`src/rtl/wb_initiator_pkg.sv`:
```
// Shared types for wb_initiator: FSM state encoding and response status codes.
package wb_initiator_pkg;

  typedef enum logic [1:0] {
    S_IDLE   = 2'd0,
    S_STROBE = 2'd1,
    S_WAIT   = 2'd2,
    S_RESP   = 2'd3
  } state_e;

  localparam logic [1:0] ST_OK  = 2'b00;
  localparam logic [1:0] ST_ERR = 2'b01;
  localparam logic [1:0] ST_RTY = 2'b10;
  localparam logic [1:0] ST_TMO = 2'b11;

  // Resolve simultaneous terminations: err > rty > ack.
  function automatic logic [1:0] term_status(input logic err, input logic rty);
    if (err) return ST_ERR;
    if (rty) return ST_RTY;
    return ST_OK;
  endfunction

endpackage

```
`src/rtl/wb_initiator_timeout.sv`:
```
// Saturating cycle counter that flags the TIMEOUT-th active cycle of a bus transaction.
module wb_initiator_timeout #(
  parameter int unsigned TIMEOUT = 255
) (
  input  logic clk_i,
  input  logic rst_n_i,
  input  logic clear_i,
  input  logic count_en_i,
  output logic expired_o
);

  localparam int unsigned CNT_W = $clog2(TIMEOUT + 1);

  logic [CNT_W-1:0] cnt_q;

  always_ff @(posedge clk_i or negedge rst_n_i) begin
    if (!rst_n_i) begin
      cnt_q <= '0;
    end else if (clear_i) begin
      cnt_q <= '0;
    end else if (count_en_i && (cnt_q != CNT_W'(TIMEOUT))) begin
      cnt_q <= cnt_q + CNT_W'(1);
    end
  end

  // cnt_q counts completed active cycles, so the current one is number cnt_q+1.
  assign expired_o = count_en_i && (cnt_q == CNT_W'(TIMEOUT - 1));

endmodule

```
`src/rtl/wb_initiator.sv`:
```
// Single-outstanding Wishbone B4 pipelined master with a valid/ready request/response front end.
// Define WB_INITIATOR_TIMEOUT_EN to abort transactions after TIMEOUT cycles with status TMO.
module wb_initiator
  import wb_initiator_pkg::*;
#(
  parameter int unsigned ADDR_W  = 32,
  parameter int unsigned TIMEOUT = 255
) (
  input  logic              clk_i,
  input  logic              rst_n_i,
  input  logic              req_valid_i,
  output logic              req_ready_o,
  input  logic              req_we_i,
  input  logic [ADDR_W-1:0] req_adr_i,
  input  logic [3:0]        req_sel_i,
  input  logic [31:0]       req_dat_i,
  output logic              rsp_valid_o,
  input  logic              rsp_ready_i,
  output logic [31:0]       rsp_dat_o,
  output logic [1:0]        rsp_status_o,
  output logic              wb_cyc_o,
  output logic              wb_stb_o,
  output logic              wb_we_o,
  output logic [ADDR_W-1:0] wb_adr_o,
  output logic [3:0]        wb_sel_o,
  output logic [31:0]       wb_dat_o,
  input  logic              wb_ack_i,
  input  logic              wb_err_i,
  input  logic              wb_rty_i,
  input  logic              wb_stall_i,
  input  logic [31:0]       wb_dat_i
);

  state_e            state_q;
  logic              req_ready_q, rsp_valid_q;
  logic [31:0]       rsp_dat_q;
  logic [1:0]        rsp_status_q;
  logic              cyc_q, stb_q, we_q;
  logic [ADDR_W-1:0] adr_q;
  logic [3:0]        sel_q;
  logic [31:0]       dat_q;

  logic accept, active, term_hit, timeout_hit;

  assign accept   = (state_q == S_IDLE) && req_valid_i && req_ready_q;
  assign active   = (state_q == S_STROBE) || (state_q == S_WAIT);
  // A stalled strobe has not been taken by the slave, so terminations then are not ours.
  assign term_hit = ((state_q == S_WAIT) || ((state_q == S_STROBE) && !wb_stall_i)) &&
                    (wb_ack_i || wb_err_i || wb_rty_i);

`ifdef WB_INITIATOR_TIMEOUT_EN
  wb_initiator_timeout #(
    .TIMEOUT (TIMEOUT)
  ) u_timeout (
    .clk_i      (clk_i),
    .rst_n_i    (rst_n_i),
    .clear_i    (accept),
    .count_en_i (active),
    .expired_o  (timeout_hit)
  );
`else
  logic timeout_unused;
  assign timeout_unused = (TIMEOUT == 0);
  assign timeout_hit    = 1'b0;
`endif

  always_ff @(posedge clk_i or negedge rst_n_i) begin
    if (!rst_n_i) begin
      state_q      <= S_IDLE;
      req_ready_q  <= 1'b0;
      rsp_valid_q  <= 1'b0;
      rsp_dat_q    <= '0;
      rsp_status_q <= ST_OK;
      cyc_q        <= 1'b0;
      stb_q        <= 1'b0;
      we_q         <= 1'b0;
      adr_q        <= '0;
      sel_q        <= '0;
      dat_q        <= '0;
    end else begin
      case (state_q)
        S_IDLE: begin
          if (accept) begin
            req_ready_q <= 1'b0;
            cyc_q       <= 1'b1;
            stb_q       <= 1'b1;
            we_q        <= req_we_i;
            adr_q       <= req_adr_i;
            sel_q       <= req_sel_i;
            dat_q       <= req_we_i ? req_dat_i : '0;
            state_q     <= S_STROBE;
          end else begin
            req_ready_q <= 1'b1;
          end
        end
        S_STROBE, S_WAIT: begin
          if (term_hit || timeout_hit) begin
            cyc_q        <= 1'b0;
            stb_q        <= 1'b0;
            we_q         <= 1'b0;
            rsp_valid_q  <= 1'b1;
            rsp_status_q <= term_hit ? term_status(wb_err_i, wb_rty_i) : ST_TMO;
            rsp_dat_q    <= (term_hit && wb_ack_i && !wb_err_i && !wb_rty_i && !we_q)
                            ? wb_dat_i : '0;
            state_q      <= S_RESP;
          end else if ((state_q == S_STROBE) && !wb_stall_i) begin
            stb_q   <= 1'b0;
            state_q <= S_WAIT;
          end
        end
        S_RESP: begin
          if (rsp_ready_i) begin
            rsp_valid_q <= 1'b0;
            req_ready_q <= 1'b1;
            state_q     <= S_IDLE;
          end
        end
        default: state_q <= S_IDLE;
      endcase
    end
  end

  assign req_ready_o  = req_ready_q;
  assign rsp_valid_o  = rsp_valid_q;
  assign rsp_dat_o    = rsp_dat_q;
  assign rsp_status_o = rsp_status_q;
  assign wb_cyc_o     = cyc_q;
  assign wb_stb_o     = stb_q;
  assign wb_we_o      = we_q;
  assign wb_adr_o     = adr_q;
  assign wb_sel_o     = sel_q;
  assign wb_dat_o     = dat_q;

endmodule

```
`config.mk`:
```
export PLATFORM = ihp-sg13g2
export DESIGN_NAME = wb_initiator
export DESIGN_NICKNAME = d
export VERILOG_FILES = /design/src/rtl/wb_initiator_pkg.sv /design/src/rtl/wb_initiator_timeout.sv /design/src/rtl/wb_initiator.sv
export SDC_FILE = /design/constraint.sdc
export NUM_CORES = 1
export LEC_CHECK = 0
export ABC_AREA = 1
export BUFFER_PORTS_ARGS = -buffer_cell sg13g2_buf_2
export CAP_MARGIN = 10
export CORE_MARGIN = 18
export CORE_UTILIZATION = 50
export DETAILED_ROUTE_END_ITERATION = 6
export GPL_TIMING_DRIVEN = 0
export PLACE_DENSITY = 0.91
export SLEW_MARGIN = 20
export SYNTH_ARGS = -nofsm -noshare
export SYNTH_HDL_FRONTEND = slang
export SYNTH_SLANG_ARGS = --single-unit
```
`constraint.sdc`:
```
create_clock -name clk_i -period 2.1 [get_ports clk_i]
set_input_delay 0.42 -clock clk_i [delete_from_list [all_inputs] [get_ports clk_i]]
set_output_delay 0.42 -clock clk_i [all_outputs]
set_load 0.01 [all_outputs]
```
# After elaboration in Yosys (flattened, before gate mapping)
# Cells that the tools add are included.
# classes
eq_ne	7
reduce_logical	27
n_mux	32
# op_table
op	n
32-bit two-way mux	2
1-bit two-way mux	16
2-bit two-way mux	8
3-bit AND reduction	4
1-bit one-hot mux with 2 select lines	5
1-bit logical AND	8
2-bit inequality test (second input constant)	3
2-bit one-hot mux with 3 select lines	1
2-bit AND reduction	3
2-bit nonzero test	3
2-bit equality test (second input constant)	2
1-bit logical NOT	4
1-bit logical OR	3
3-bit inequality test (second input constant)	1
2-bit by 1-bit equality test with 1-bit output (second input constant)	1
2-bit logical NOT	1
2-bit OR reduction	1
# totals
in_bits	109
word_cells	77
ff_bits	109
output_inout_bits	107

# Longest topological paths before layout
# Gate-level depths: netlist of run 1.
# depth
word_depth	11
mapped_depth	9

# Least setup slack after synthesis of run 1
# Ideal clock, no wire load.
# synth_timing
kind	in2reg
start	in wb_stall_i
end	reg cyc_q (netlist: wb_cyc_o)
required_ns	1.981
arrival_ns	0.928
path_stages	7
setup_slack_ns	1.053
setup_ns	0.119
n_path_buf	2
path_cell_list	inv_1 > nand3_1 > nand2_2 > nand2_2 > buf_8 > buf_4 > a21o_1
# synth_between
elab_chain_len	6
# synth_rtl
element	line	rtl
start: declaration	wb_initiator.sv:30	input logic wb_stall_i,
1-bit logical NOT	wb_initiator.sv:48	assign term_hit = ((state_q == S_WAIT) || ((state_q == S_STROBE) && !wb_stall_i)) &&
1-bit logical AND	wb_initiator.sv:48	
1-bit logical OR	wb_initiator.sv:48	
1-bit logical AND	wb_initiator.sv:48	
2-bit inequality test (no source line)	-	
3-bit AND reduction (no source line)	-	
end signal: assignment	wb_initiator.sv:74	cyc_q <= 1'b0;
end signal: assignment	wb_initiator.sv:85	cyc_q <= 1'b1;
end signal: assignment	wb_initiator.sv:98	cyc_q <= 1'b0;
end: declaration	wb_initiator.sv:38	logic cyc_q, stb_q, we_q;
# Every way passes these cells.
# A chain may end at the register's enable or synchronous reset.

# Final worst setup path of run 1
# layout_timing
start	reg state_q[0]
end	reg adr_q[18] (netlist: wb_adr_o[18])
# layout_between
elab_chain_len	4
# layout_rtl
element	line	rtl
start: declaration	wb_initiator.sv:34	state_e state_q;
start signal: assignment	wb_initiator.sv:69	state_q <= S_IDLE;
start signal: assignment	wb_initiator.sv:91	state_q <= S_STROBE;
start signal: assignment	wb_initiator.sv:105	state_q <= S_RESP;
2-bit logical NOT (*)	wb_initiator.sv:45, wb_initiator.sv:81	
1-bit logical AND (2 in a row)	wb_initiator.sv:45	assign accept = (state_q == S_IDLE) && req_valid_i && req_ready_q;
2-bit AND reduction (no source line) (*)	-	
end signal: assignment	wb_initiator.sv:88	adr_q <= req_adr_i;
end: declaration	wb_initiator.sv:39	logic [ADDR_W-1:0] adr_q;
# Mark *: on every way between the ends. The rest lies on a longest branch, timed or not.

==> implementation parameters, run 1 <==
Parameter                              Value

Outcome
  Run status ... finished with violations
  Violated checks ... max-fanout violations

Synthesis
  Top-area cell type share of the netlist area ... 0.649
  Largest area contributor in the netlist ... sg13g2_dfrbpq_1
  Number of distinct library cell variants in the gate-level netlist after synthesis ... 20
  Syn. warnings ... 1
  Sequential element share of the synthesized area ... 0.649
  Post-Syn Instances ... roughly 410
  Average cell area after synthesis ... between 20 and 25 sq um
  Top cells by area, synth ... sg13g2_dfrbpq_1 65%, sg13g2_mux2_1 7.9%, sg13g2_o21ai_1 7.5%, sg13g2_inv_1 4.8%, sg13g2_nand3_1 4.2%
  Post-Synthesis Net Count ... approximately 520
  Synth Register Bits ... around 110
  Post-synthesis instance area ... approximately 8200 sq um

GRT
  First-pass GRT wire length ... 28800 um
  Grt total ovfl ... 0
  Pin count of the biggest net entering global routing ... 17
  Metal4 capacity usage during global routing ... 0
  Antenna violations before repair ... 0
  Metal2 layer usage reported by global route ... 0.256
  Most Crowded Layer GR ... Metal2
  Overall Global Routing Usage ... 0.0966
  GR Metal3 Demand/Resource ... 0.143
  Number of global-route vias before repair ... approximately 4000

Final layout
  Top library cells by usage in the layout, fill and taps aside ... 217 x sg13g2_buf_2, 109 x sg13g2_dfrbpq_1, 75 x sg13g2_inv_1
  Combined flip-flop and latch cell area ... between 5000 and 6000 sq um
  Total area of multi-input combinational cells ... around 2100 sq um
  Non-Filler Instances ... between 600 and 700
  Cell area after layout ... 10900 sq um
  Finished Core Util ... 0.682
  Number of antenna cells inserted ... 0
  Commonest non-fill, non-tap cell in the layout ... sg13g2_buf_2
  Filler cell count in the final layout ... around 730
  Number of nets in the layout ... approximately 800
  Layout cell share with drive strength beyond 1 ... 0.376
  Layout area overhead ... 32.0%

Power
  P_leak ... ~400 nW
  Highest ir drop seen on vdd ... around 0.011 V
  Part of the power in registers ... 0.584
  Sum of internal, switching and leakage power ... 7.16 mW
  Power spent charging and discharging nets ... between 1.5 and 2 mW
  Comb power frac ... 0.270
  Clock share of power ... 0.147
  Pwr Density ... 659 nW/um^2
  Internal power contribution ... between 5 and 6 mW
  Share of total power consumed by net switching ... 0.236

Placement
  Inst Count DP ... roughly 660
  Detailed placer's ending HPWL ... ~16000 um
  Total of buffers placed on input and output ports ... approximately 210
  Routability congestion estimate from global placement ... around 0.57
  DP Worst Slack ... around 0.40 ns
  Instance area after placement ... approximately 10000 sq um

Floorplan
  Width of the die ... approximately 160 um
  Vertical die dimension ... roughly 160 um
  Total number of tap cells ... 0
  Starting Density ... 0.516
  I/O pin total ... ~220
  Area of the core region ... around 16000 sq um
  Standard-cell rows ... 33
  Die ar. ... ~27000 sq um

STA
  Part of the cycle the worst path needs ... 0.689
  Final worst path period need ... around 1.4 ns
  Setup TNS Final ... 0 ns
  Max-slew violation count ... 0
  Slew at the pin closest to its max-slew limit ... 0.260 ns
  Setup repair after global routing missed its margin ... no
  PnR worst setup slack ... roughly 0.65 ns
  Maximum clock frequency ... around 690 MHz
  Worst hold margin ... between 0.2 and 0.3 ns
  Fin. Hold Viols ... 0
  Pins over their fanout limit ... 1
  Layout Skew ... ~0.0033 ns
  Final setup viols ... 0
  Max transition margin ... 0.896

Flow run
  Number of max-capacitance violations reported ... 0

Drt
  Number of design-rule violations left by the first detailed-router iteration ... 138
  Total length of routed wires ... between 15000 and 20000 um
  Routed vias ... 3682
  DRC ... 0
  Number of iterations in the first detailed-routing pass ... 4
  DRT antenna net count ... 0
  Routed WL per cell ... approximately 29 um
  Avg Vias per Cell ... roughly 5.4

Worst setup path
  Arrival time of the worst setup path ... around 1.7 ns
  Critical path required time ... around 2.3 ns
  Critical path endpoint category ... register
  Type of origin of the critical path ... register
  Crit path max fanout ... 8
  Type of the worst setup path ... reg -> reg

CTS
  TritonCTS clock tree ... built
  Clock insertion delay at the later pin of the skew report ... approximately 0.33 ns
  Hold buffer count at CTS ... 0
  Number of clock buffers inserted by TritonCTS ... 17
  Clock root buffer master ... sg13g2_buf_4
  H-tree depth ... 4
  Resize count post-CTS ... 0
  Number of buffers on the longest clock path ... 2
  Clock slew at reported path FFs ... around 0.040 ns
  Number of sinks driven by the clock tree ... ~110
  Number of buffers added for setup after CTS ... 0

Hold path
  Min-Delay Path Class ... in -> reg
per-layer routing:
| metal | routed length (um) | up-vias |
|---|---|---|
| Metal1 | - | 1939 |
| Metal2 | 11100 | 1668 |
| Metal3 | 8140 | 73 |
| Metal4 | 342 | 2 |
| Metal5 | 3 | - |
cells by family after synthesis:
family	Yosys count	share of synthesized area
simple gates	96	0.0962
xor+xnor	1	0.00177
compound gates	69	0.0766
flops	109	0.649
buf+inv	97	0.0966
mux	36	0.0794
power by group through the flow:
stage	Combinational, mW	Clock, mW	Sequential, mW
floorplan	0.834	0	4.31
global placement	1.82	0	4.18
detailed placement	1.95	0	4.20
CTS	1.95	1.08	4.18
global route	2.09	1.15	4.24
finish	1.93	1.05	4.18
cells in the mapped netlist, drive strengths merged:
library cell  count
nor3              1
nand2b            3
dfrbpq          109
xnor2             1
nor2              6
inv              74
mux2             36
buf              23
o21ai            68
nand3            38
nand2            47
a21o              1
nor2b             1
flip-flops by register name, indices dropped and copies added, names as in the netlist, 2 cells and up:
name / count
wb_dat_o: 32
rsp_status_o: 2
wb_sel_o: 4
rsp_dat_o: 32
state_q: 2
wb_adr_o: 32
critical path, stage by stage, from the launching register on:
cell and delay, ns:
sg13g2_dfrbpq_1 0.26, sg13g2_nor2_2 0.09, sg13g2_nand2b_2 0.07, sg13g2_buf_8 0.09, sg13g2_buf_1 0.23, sg13g2_buf_8 0.15, sg13g2_buf_1 0.22, sg13g2_mux2_1 0.22
worst paths after layout:
| kind | start | end | slack, ns | cells after the start |
|---|---|---|---|---|
| hold / removal | req_dat_i[31] | wb_dat_o[31] | 0.26 | 3 |
| setup reg to reg | state_q[0] | wb_adr_o[18] | 0.65 | 7 |
| max in group asynchronous | rst_n_i | wb_adr_o[1] | 0.89 | 5 |
| min in group asynchronous | rst_n_i | wb_dat_o[4] | 0.61 | 3 |
| hold reg to reg | wb_stb_o | wb_stb_o | 0.29 | 2 |
| setup / recovery | state_q[0] | wb_adr_o[18] | 0.65 | 7 |
area by class of cell:
type | instances | share of cell area
repair buffers | 253 | 0.205
multi-input cells | 202 | 0.192
plain buffers | 23 | 0.0358
flip-flops and latches | 109 | 0.492
clock buffers | 17 | 0.0361
clock inverters | 3 | 0.00150
inverters | 74 | 0.0374
Power figures use the tool's default switching activity.
==> run 2: changes to the inputs <==
--- a/config.mk
+++ b/config.mk
@@ -5,14 +5,14 @@
 export SDC_FILE = /design/constraint.sdc
 export NUM_CORES = 1
 export LEC_CHECK = 0
-export ABC_AREA = 1
+export ABC_AREA = 0
 export BUFFER_PORTS_ARGS = -buffer_cell sg13g2_buf_2
 export CAP_MARGIN = 10
 export CORE_MARGIN = 18
-export CORE_UTILIZATION = 50
+export CORE_UTILIZATION = 44
 export DETAILED_ROUTE_END_ITERATION = 6
 export GPL_TIMING_DRIVEN = 0
-export PLACE_DENSITY = 0.91
+export PLACE_DENSITY = 0.85
 export SLEW_MARGIN = 20
 export SYNTH_ARGS = -nofsm -noshare
 export SYNTH_HDL_FRONTEND = slang
==> constraint.sdc (replaced) <==
create_clock -name clk_i -period 1.2 [get_ports clk_i]
set_input_delay 0.24 -clock clk_i [delete_from_list [all_inputs] [get_ports clk_i]]
set_output_delay 0.24 -clock clk_i [all_outputs]
set_load 0.01 [all_outputs]
==> implementation parameters, run 2 <==
Parameter                              Value

CTS
  H-tree depth ... 4
  Hold buffer count at CTS ... 0
  Clock insertion delay at the later pin of the skew report ... 0.34 ns
  TritonCTS clock tree ... built
  Clock slew at reported path FFs ... ~0.040 ns
  Number of sinks driven by the clock tree ... 109
  Number of buffers on the longest clock path ... 2
  Clock root buffer master ... sg13g2_buf_4
  Number of clock buffers inserted by TritonCTS ... 17

Drt
  Avg Vias per Cell ... roughly 5.7
  Routed WL per cell ... approximately 31 um
  Number of iterations in the first detailed-routing pass ... 4
  Total Metal3 wirelength after detailed routing ... just under 10000 um
  Routed length on Metal2 ... 11800 um
  Routed vias ... 4057
  DRC ... 0
  Total length of routed wires ... 22000 um
  DRT antenna net count ... 0
  DR WL Metal4 ... roughly 480 um
  Number of design-rule violations left by the first detailed-router iteration ... around 210

Synthesis
  Syn. warnings ... 1
  Post-Synthesis Net Count ... 517
  Post-Syn Instances ... 408
  Cell types with the highest counts after synthesis ... 109 x sg13g2_dfrbpq_1, 102 x sg13g2_o21ai_1, 66 x sg13g2_nand2_1, 37 x sg13g2_inv_1, 37 x sg13g2_mux2_1
  Number of distinct library cell variants in the gate-level netlist after synthesis ... 22
  Largest area contributor in the netlist ... sg13g2_dfrbpq_1
  Average cell area after synthesis ... 20.4 sq um
  Sequential element share of the synthesized area ... 0.641
  Post-synthesis instance area ... between 8000 and 9000 sq um
  Top-area cell type share of the netlist area ... 0.641
  Synth Register Bits ... roughly 110
  Most numerous cell in the Yosys netlist ... sg13g2_dfrbpq_1
  Most frequently used flop master after synthesis ... sg13g2_dfrbpq_1
  Top cells by area, synth ... sg13g2_dfrbpq_1 64%, sg13g2_o21ai_1 11%, sg13g2_mux2_1 8.1%, sg13g2_nand2_1 5.7%, sg13g2_inv_1 2.4%

STA
  Max-slew violation count ... 0
  Part of the cycle the worst path needs ... 0.999
  PnR worst setup slack ... 0.000652 ns
  Slew at the pin closest to its max-slew limit ... 0.238 ns
  Fin. Hold Viols ... 0
  Final worst path period need ... between 1 and 1.5 ns
  Final setup viols ... 0
  Layout Skew ... approximately 0.0035 ns
  Setup repair after global routing missed its margin ... yes
  Max transition margin ... 0.905
  Pins over their fanout limit ... 1
  Maximum clock frequency ... 834 MHz

Final layout
  Top library cells by usage in the layout, fill and taps aside ... 220 x sg13g2_buf_2, 107 x sg13g2_dfrbpq_1, 102 x sg13g2_o21ai_1
  Number of nets in the layout ... between 800 and 900
  Layout area overhead ... 42.2%
  Total area of multi-input combinational cells ... about 2400 sq um
  Commonest non-fill, non-tap cell in the layout ... sg13g2_buf_2
  Number of antenna cells inserted ... 0
  Filler cell count in the final layout ... between 800 and 900
  Layout cell share with drive strength beyond 1 ... 0.392
  Combined flip-flop and latch cell area ... approximately 5300 sq um
  Finished Core Util ... 0.634

GRT
  First-pass GRT wire length ... between 30000 and 40000 um
  Pin count of the biggest net entering global routing ... 17
  Number of global-route vias before repair ... approximately 4300
  Grt total ovfl ... 0
  Antenna violations before repair ... 0
  Overall Global Routing Usage ... 0.0955

Floorplan
  Total number of tap cells ... 0
  I/O pin total ... roughly 220
  Standard-cell rows ... 36
  Width of the die ... ~170 um
  Area of the core region ... 18700 sq um
  Vertical die dimension ... roughly 170 um
  Starting Density ... 0.446
  Die ar. ... roughly 30000 sq um

Worst setup path
  Type of origin of the critical path ... register
  Arrival time of the worst setup path ... ~1.4 ns
  Critical path endpoint category ... register
  Count of buffering cells on the critical path with inverters included ... 6
  Crit path max fanout ... 5
  Type of the worst setup path ... reg -> reg
  Worst path cell trace ... buf_8 -> buf_16 -> a21oi_2 -> buf_8 -> or4_1 -> buf_8 -> buf_16 -> buf_1 -> o21ai_1
  Cell seen most often among critical-path stages ... sg13g2_buf_8
  Critical path required time ... between 1 and 1.5 ns
  Slowest library cell on the worst path ... sg13g2_or4_1
  Cell family with most CP delay ... buffers and inverters
  Critical path's largest stage delay ... approximately 0.21 ns

Placement
  Routability congestion estimate from global placement ... 0.594
  Detailed placer's ending HPWL ... 17500 um
  DP Worst Slack ... -0.455 ns
  Total of buffers placed on input and output ports ... 214

Power
  P_leak ... ~530 nW
  Highest ir drop seen on vdd ... between 0.01 and 0.015 V
  Pwr Density ... 1120 nW/um^2

Hold path
  Min-Delay Path Class ... in -> reg

Outcome
  Run status ... finished with violations
  Violated checks ... max-fanout violations

Flow run
  Number of max-capacitance violations reported ... 0
## run 2: cell types whose count changed after synthesis, sizes merged, moves of 6 or more
cell	change
a21oi	+6
buf	+7
nand2	+19
nand3	-37
o21ai	+34
inv	-37
## run 2: cell type report
cell class	instances	share of cell area
Buffer	29	0.0539
Clock buffer	17	0.0331
Clock inverter	3	0.00138
Inverter	37	0.0170
Multi-Input combinational cell	232	0.199
Sequential cell	109	0.451
Timing Repair Buffer	283	0.245
## run 2: worst paths after layout
path	end	start	cells after the start	slack [ns]
worst max register to register	rsp_dat_o[20]	state_q[0]	9	0.0007
worst max-delay path	rsp_dat_o[20]	state_q[0]	9	0.0007
worst min-delay path	rsp_dat_o[7]	wb_dat_i[7]	3	0.07
max in group asynchronous	rsp_dat_o[11]	rst_n_i	5	0.17
min in group asynchronous	wb_adr_o[24]	rst_n_i	3	0.39
worst min register to register	wb_dat_o[6]	wb_dat_o[6]	2	0.29
## run 2: routing by layer
| layer | track usage | up-vias | part of all wire |
|---|---|---|---|
| Metal5 | 0 | - | 0.00036 |
| Metal1 | - | 2053 | - |
| Metal2 | 0.240 | 1910 | 0.54 |
| Metal3 | 0.151 | 92 | 0.44 |
| Metal4 | 0.00105 | 2 | 0.022 |
## run 2: per-stage QoR
step,std cells,instance area (sq um),power (mW),setup TNS [ns],hold slack [ns]
CTS,699,11300,12.9,0,0.0527
detailed placement,668,10600,10.8,-32.35,0.279
finish,710,11800,13.3,0,0.0712
global route,710,11800,13.9,-1.07,0.0404
floorplan,408,8330,8.92,0,0.287
global placement,622,10300,10.5,-59.39,0.271
## run 2: power breakdown
part | internal, mW | switching, mW
Clock | 1.01 | 0.854
Sequential | 6.87 | 0.506
Combinational | 2.21 | 1.85
## run 2: cells by family after synthesis
logic type,after synthesis,share of synthesized area
compound gates,112,0.124
buf+inv,67,0.0784
flops,109,0.641
mux,37,0.0806
simple gates,83,0.0764
## run 2: worst register-to-register path: cells and delay by family (launching register included)
family                 cells  stage delay, ns
AOI/OAI and AO/OA          2            0.16
DFF                        1            0.20
and+or+nand+nor            1            0.21
buffers and inverters      6            0.51
## run 2: repair_timing
action                                  CTS  global route
setup buffers                            12            13
pin swaps                                 6            20
hold endpoints to repair                  0             0
gates resized for setup                  46            34
endpoints found under the setup margin   96            78
==> run 3: changes to the inputs <==
--- a/config.mk
+++ b/config.mk
@@ -7,12 +7,11 @@
 export LEC_CHECK = 0
 export ABC_AREA = 0
 export BUFFER_PORTS_ARGS = -buffer_cell sg13g2_buf_2
-export CAP_MARGIN = 10
 export CORE_MARGIN = 18
-export CORE_UTILIZATION = 44
+export CORE_UTILIZATION = 25
 export DETAILED_ROUTE_END_ITERATION = 6
 export GPL_TIMING_DRIVEN = 0
-export PLACE_DENSITY = 0.85
+export PLACE_DENSITY = 0.56
 export SLEW_MARGIN = 20
 export SYNTH_ARGS = -nofsm -noshare
 export SYNTH_HDL_FRONTEND = slang
==> implementation parameters, run 3 (same netlist as run 2, synthesis figures left out) <==
Parameter                              Value

Drt
  DRC ... 0
  Routed vias ... around 3800
  Routed WL per cell ... just over 30 um
  DRT antenna net count ... 0
  Total length of routed wires ... 21600 um
  Avg Vias per Cell ... 5.40
  Number of iterations in the first detailed-routing pass ... 4
  Number of design-rule violations left by the first detailed-router iteration ... roughly 110

Power
  Highest ir drop seen on vdd ... 0.0110 V
  P_leak ... roughly 1400 nW
  Pwr Density ... around 1200 nW/um^2
  Sum of internal, switching and leakage power ... roughly 14 mW

Worst setup path
  Worst path cell trace ... buf_8 -> buf_16 -> a21oi_2 -> buf_8 -> or4_1 -> buf_8 -> buf_16 -> buf_16 -> o21ai_1
  Crit path max fanout ... 8
  Arrival time of the worst setup path ... ~1.4 ns
  Critical path endpoint category ... register
  Flop2flop setup slack ... about 0.014 ns
  Type of the worst setup path ... reg -> reg
  Critical path required time ... 1.36 ns
  Critical path's largest stage delay ... approximately 0.2 ns
  Slowest library cell on the worst path ... sg13g2_or4_1
  Type of origin of the critical path ... register

Final layout
  Layout area overhead ... 43.0%
  Layout cell share with drive strength beyond 1 ... 0.391
  Number of antenna cells inserted ... 0
  Cell area after layout ... 11900 sq um
  Top library cells by usage in the layout, fill and taps aside ... 221 x sg13g2_buf_2, 107 x sg13g2_dfrbpq_1, 102 x sg13g2_o21ai_1
  Commonest non-fill, non-tap cell in the layout ... sg13g2_buf_2
  Number of nets in the layout ... 811

Floorplan
  Vertical die dimension ... about 220 um
  I/O pin total ... about 220
  Starting Density ... 0.252
  Standard-cell rows ... 48
  Area of the core region ... between 30000 and 40000 sq um
  Width of the die ... ~220 um
  Die ar. ... roughly 48000 sq um
  Total number of tap cells ... 0

STA
  Max transition margin ... 0.892
  Part of the cycle the worst path needs ... 0.988
  Setup repair after global routing missed its margin ... yes
  Layout Skew ... around 0.0036 ns
  Pins over their fanout limit ... 1
  Fin. Hold Viols ... 0
  Max-slew violation count ... 0
  Final worst path period need ... between 1 and 1.5 ns
  Final setup viols ... 0
  Slew at the pin closest to its max-slew limit ... 0.270 ns
  Maximum clock frequency ... about 840 MHz

CTS
  TritonCTS clock tree ... built
  Clock insertion delay at the later pin of the skew report ... 0.30 ns
  Clock slew at reported path FFs ... around 0.030 ns
  Number of clock buffers inserted by TritonCTS ... 17
  Number of buffers on the longest clock path ... 2
  Clock root buffer master ... sg13g2_buf_8
  H-tree depth ... 4
  Hold buffer count at CTS ... 0
  Number of sinks driven by the clock tree ... 109

GRT
  Antenna violations before repair ... 0
  Overall Global Routing Usage ... 0.0599
  Pin count of the biggest net entering global routing ... 17
  First-pass GRT wire length ... 31400 um
  Number of global-route vias before repair ... ~4200
  Grt total ovfl ... 0

Outcome
  Violated checks ... max-fanout violations
  Run status ... finished with violations

Hold path
  Min-Delay Path Class ... in -> reg

Flow run
  Number of max-capacitance violations reported ... 0

Placement
  Detailed placer's ending HPWL ... between 15000 and 20000 um
  Instance area after placement ... approximately 11000 sq um
  Routability congestion estimate from global placement ... roughly 0.56
  Total of buffers placed on input and output ports ... between 200 and 250
[run 3: repair_timing]
item,4_1_cts,5_1_grt
gates resized for setup,42,21
setup buffers,5,10
endpoints found under the hold margin,0,0
pin swaps,3,19
setup endpoints to repair,98,65
[run 3: final timing paths]
| check | from | end | cells after the start |
|---|---|---|---|
| max | state_q[0] | rsp_dat_o[23] | 9 |
| min | wb_dat_i[0] | rsp_dat_o[0] | 3 |
| max reg2reg | state_q[0] | rsp_dat_o[23] | 9 |
| min reg2reg | wb_dat_o[28] | wb_dat_o[28] | 2 |
| max in group asynchronous | rst_n_i | wb_dat_o[28] | 5 |
| min in group asynchronous | rst_n_i | rsp_dat_o[23] | 2 |
[run 3: critical path, delay by kind of cell, from the launching register on]
kind                   cells  cell delay [ns]
DFF                        1             0.19
buffers and inverters      6             0.48
and+or+nand+nor            1             0.20
AOI/OAI and AO/OA          2             0.18
[run 3: final cells by class]
| cell class | instances | area, sq um |
|---|---|---|
| fillers | 2110 | 21100 |
| multi-input cells | 232 | 2340 |
| inverters | 37 | 201 |
| clock buffers | 17 | 749 |
| clock inverters | 3 | 16.3 |
| plain buffers | 29 | 533 |
| repair buffers | 276 | 2730 |
| flip-flops and latches | 109 | 5340 |
[run 3: per-stage QoR]
step,instances,hold slack (ns),setup slack [ns],utilization,TNS (ns)
3_3_place_gp,622,0.271,-0.760,0.311,-77.20
6_report,703,0.110,0.0141,0.361,0
5_1_grt,703,0.0911,-0.0308,0.361,-0.421
2_1_floorplan,408,0.287,0.178,-,0
3_5_place_dp,669,0.275,-0.522,0.322,-30.11
4_1_cts,693,0.0824,0.00202,0.351,0
[run 3: power breakdown]
part / total, mW / internal, mW / switching, mW
Clock: 3.06 / 2.00 / 1.05
Sequential: 7.33 / 6.88 / 0.447
Combinational: 3.71 / 2.02 / 1.69
[run 3: routing by layer]
metal / routed length (um) / GRT usage / share of wire
Metal4: 29 / 0 / 0.0013
Metal3: 10500 / 0.107 / 0.49
Metal2: 11100 / 0.136 / 0.51
Metal5: 0 / 0 / 0
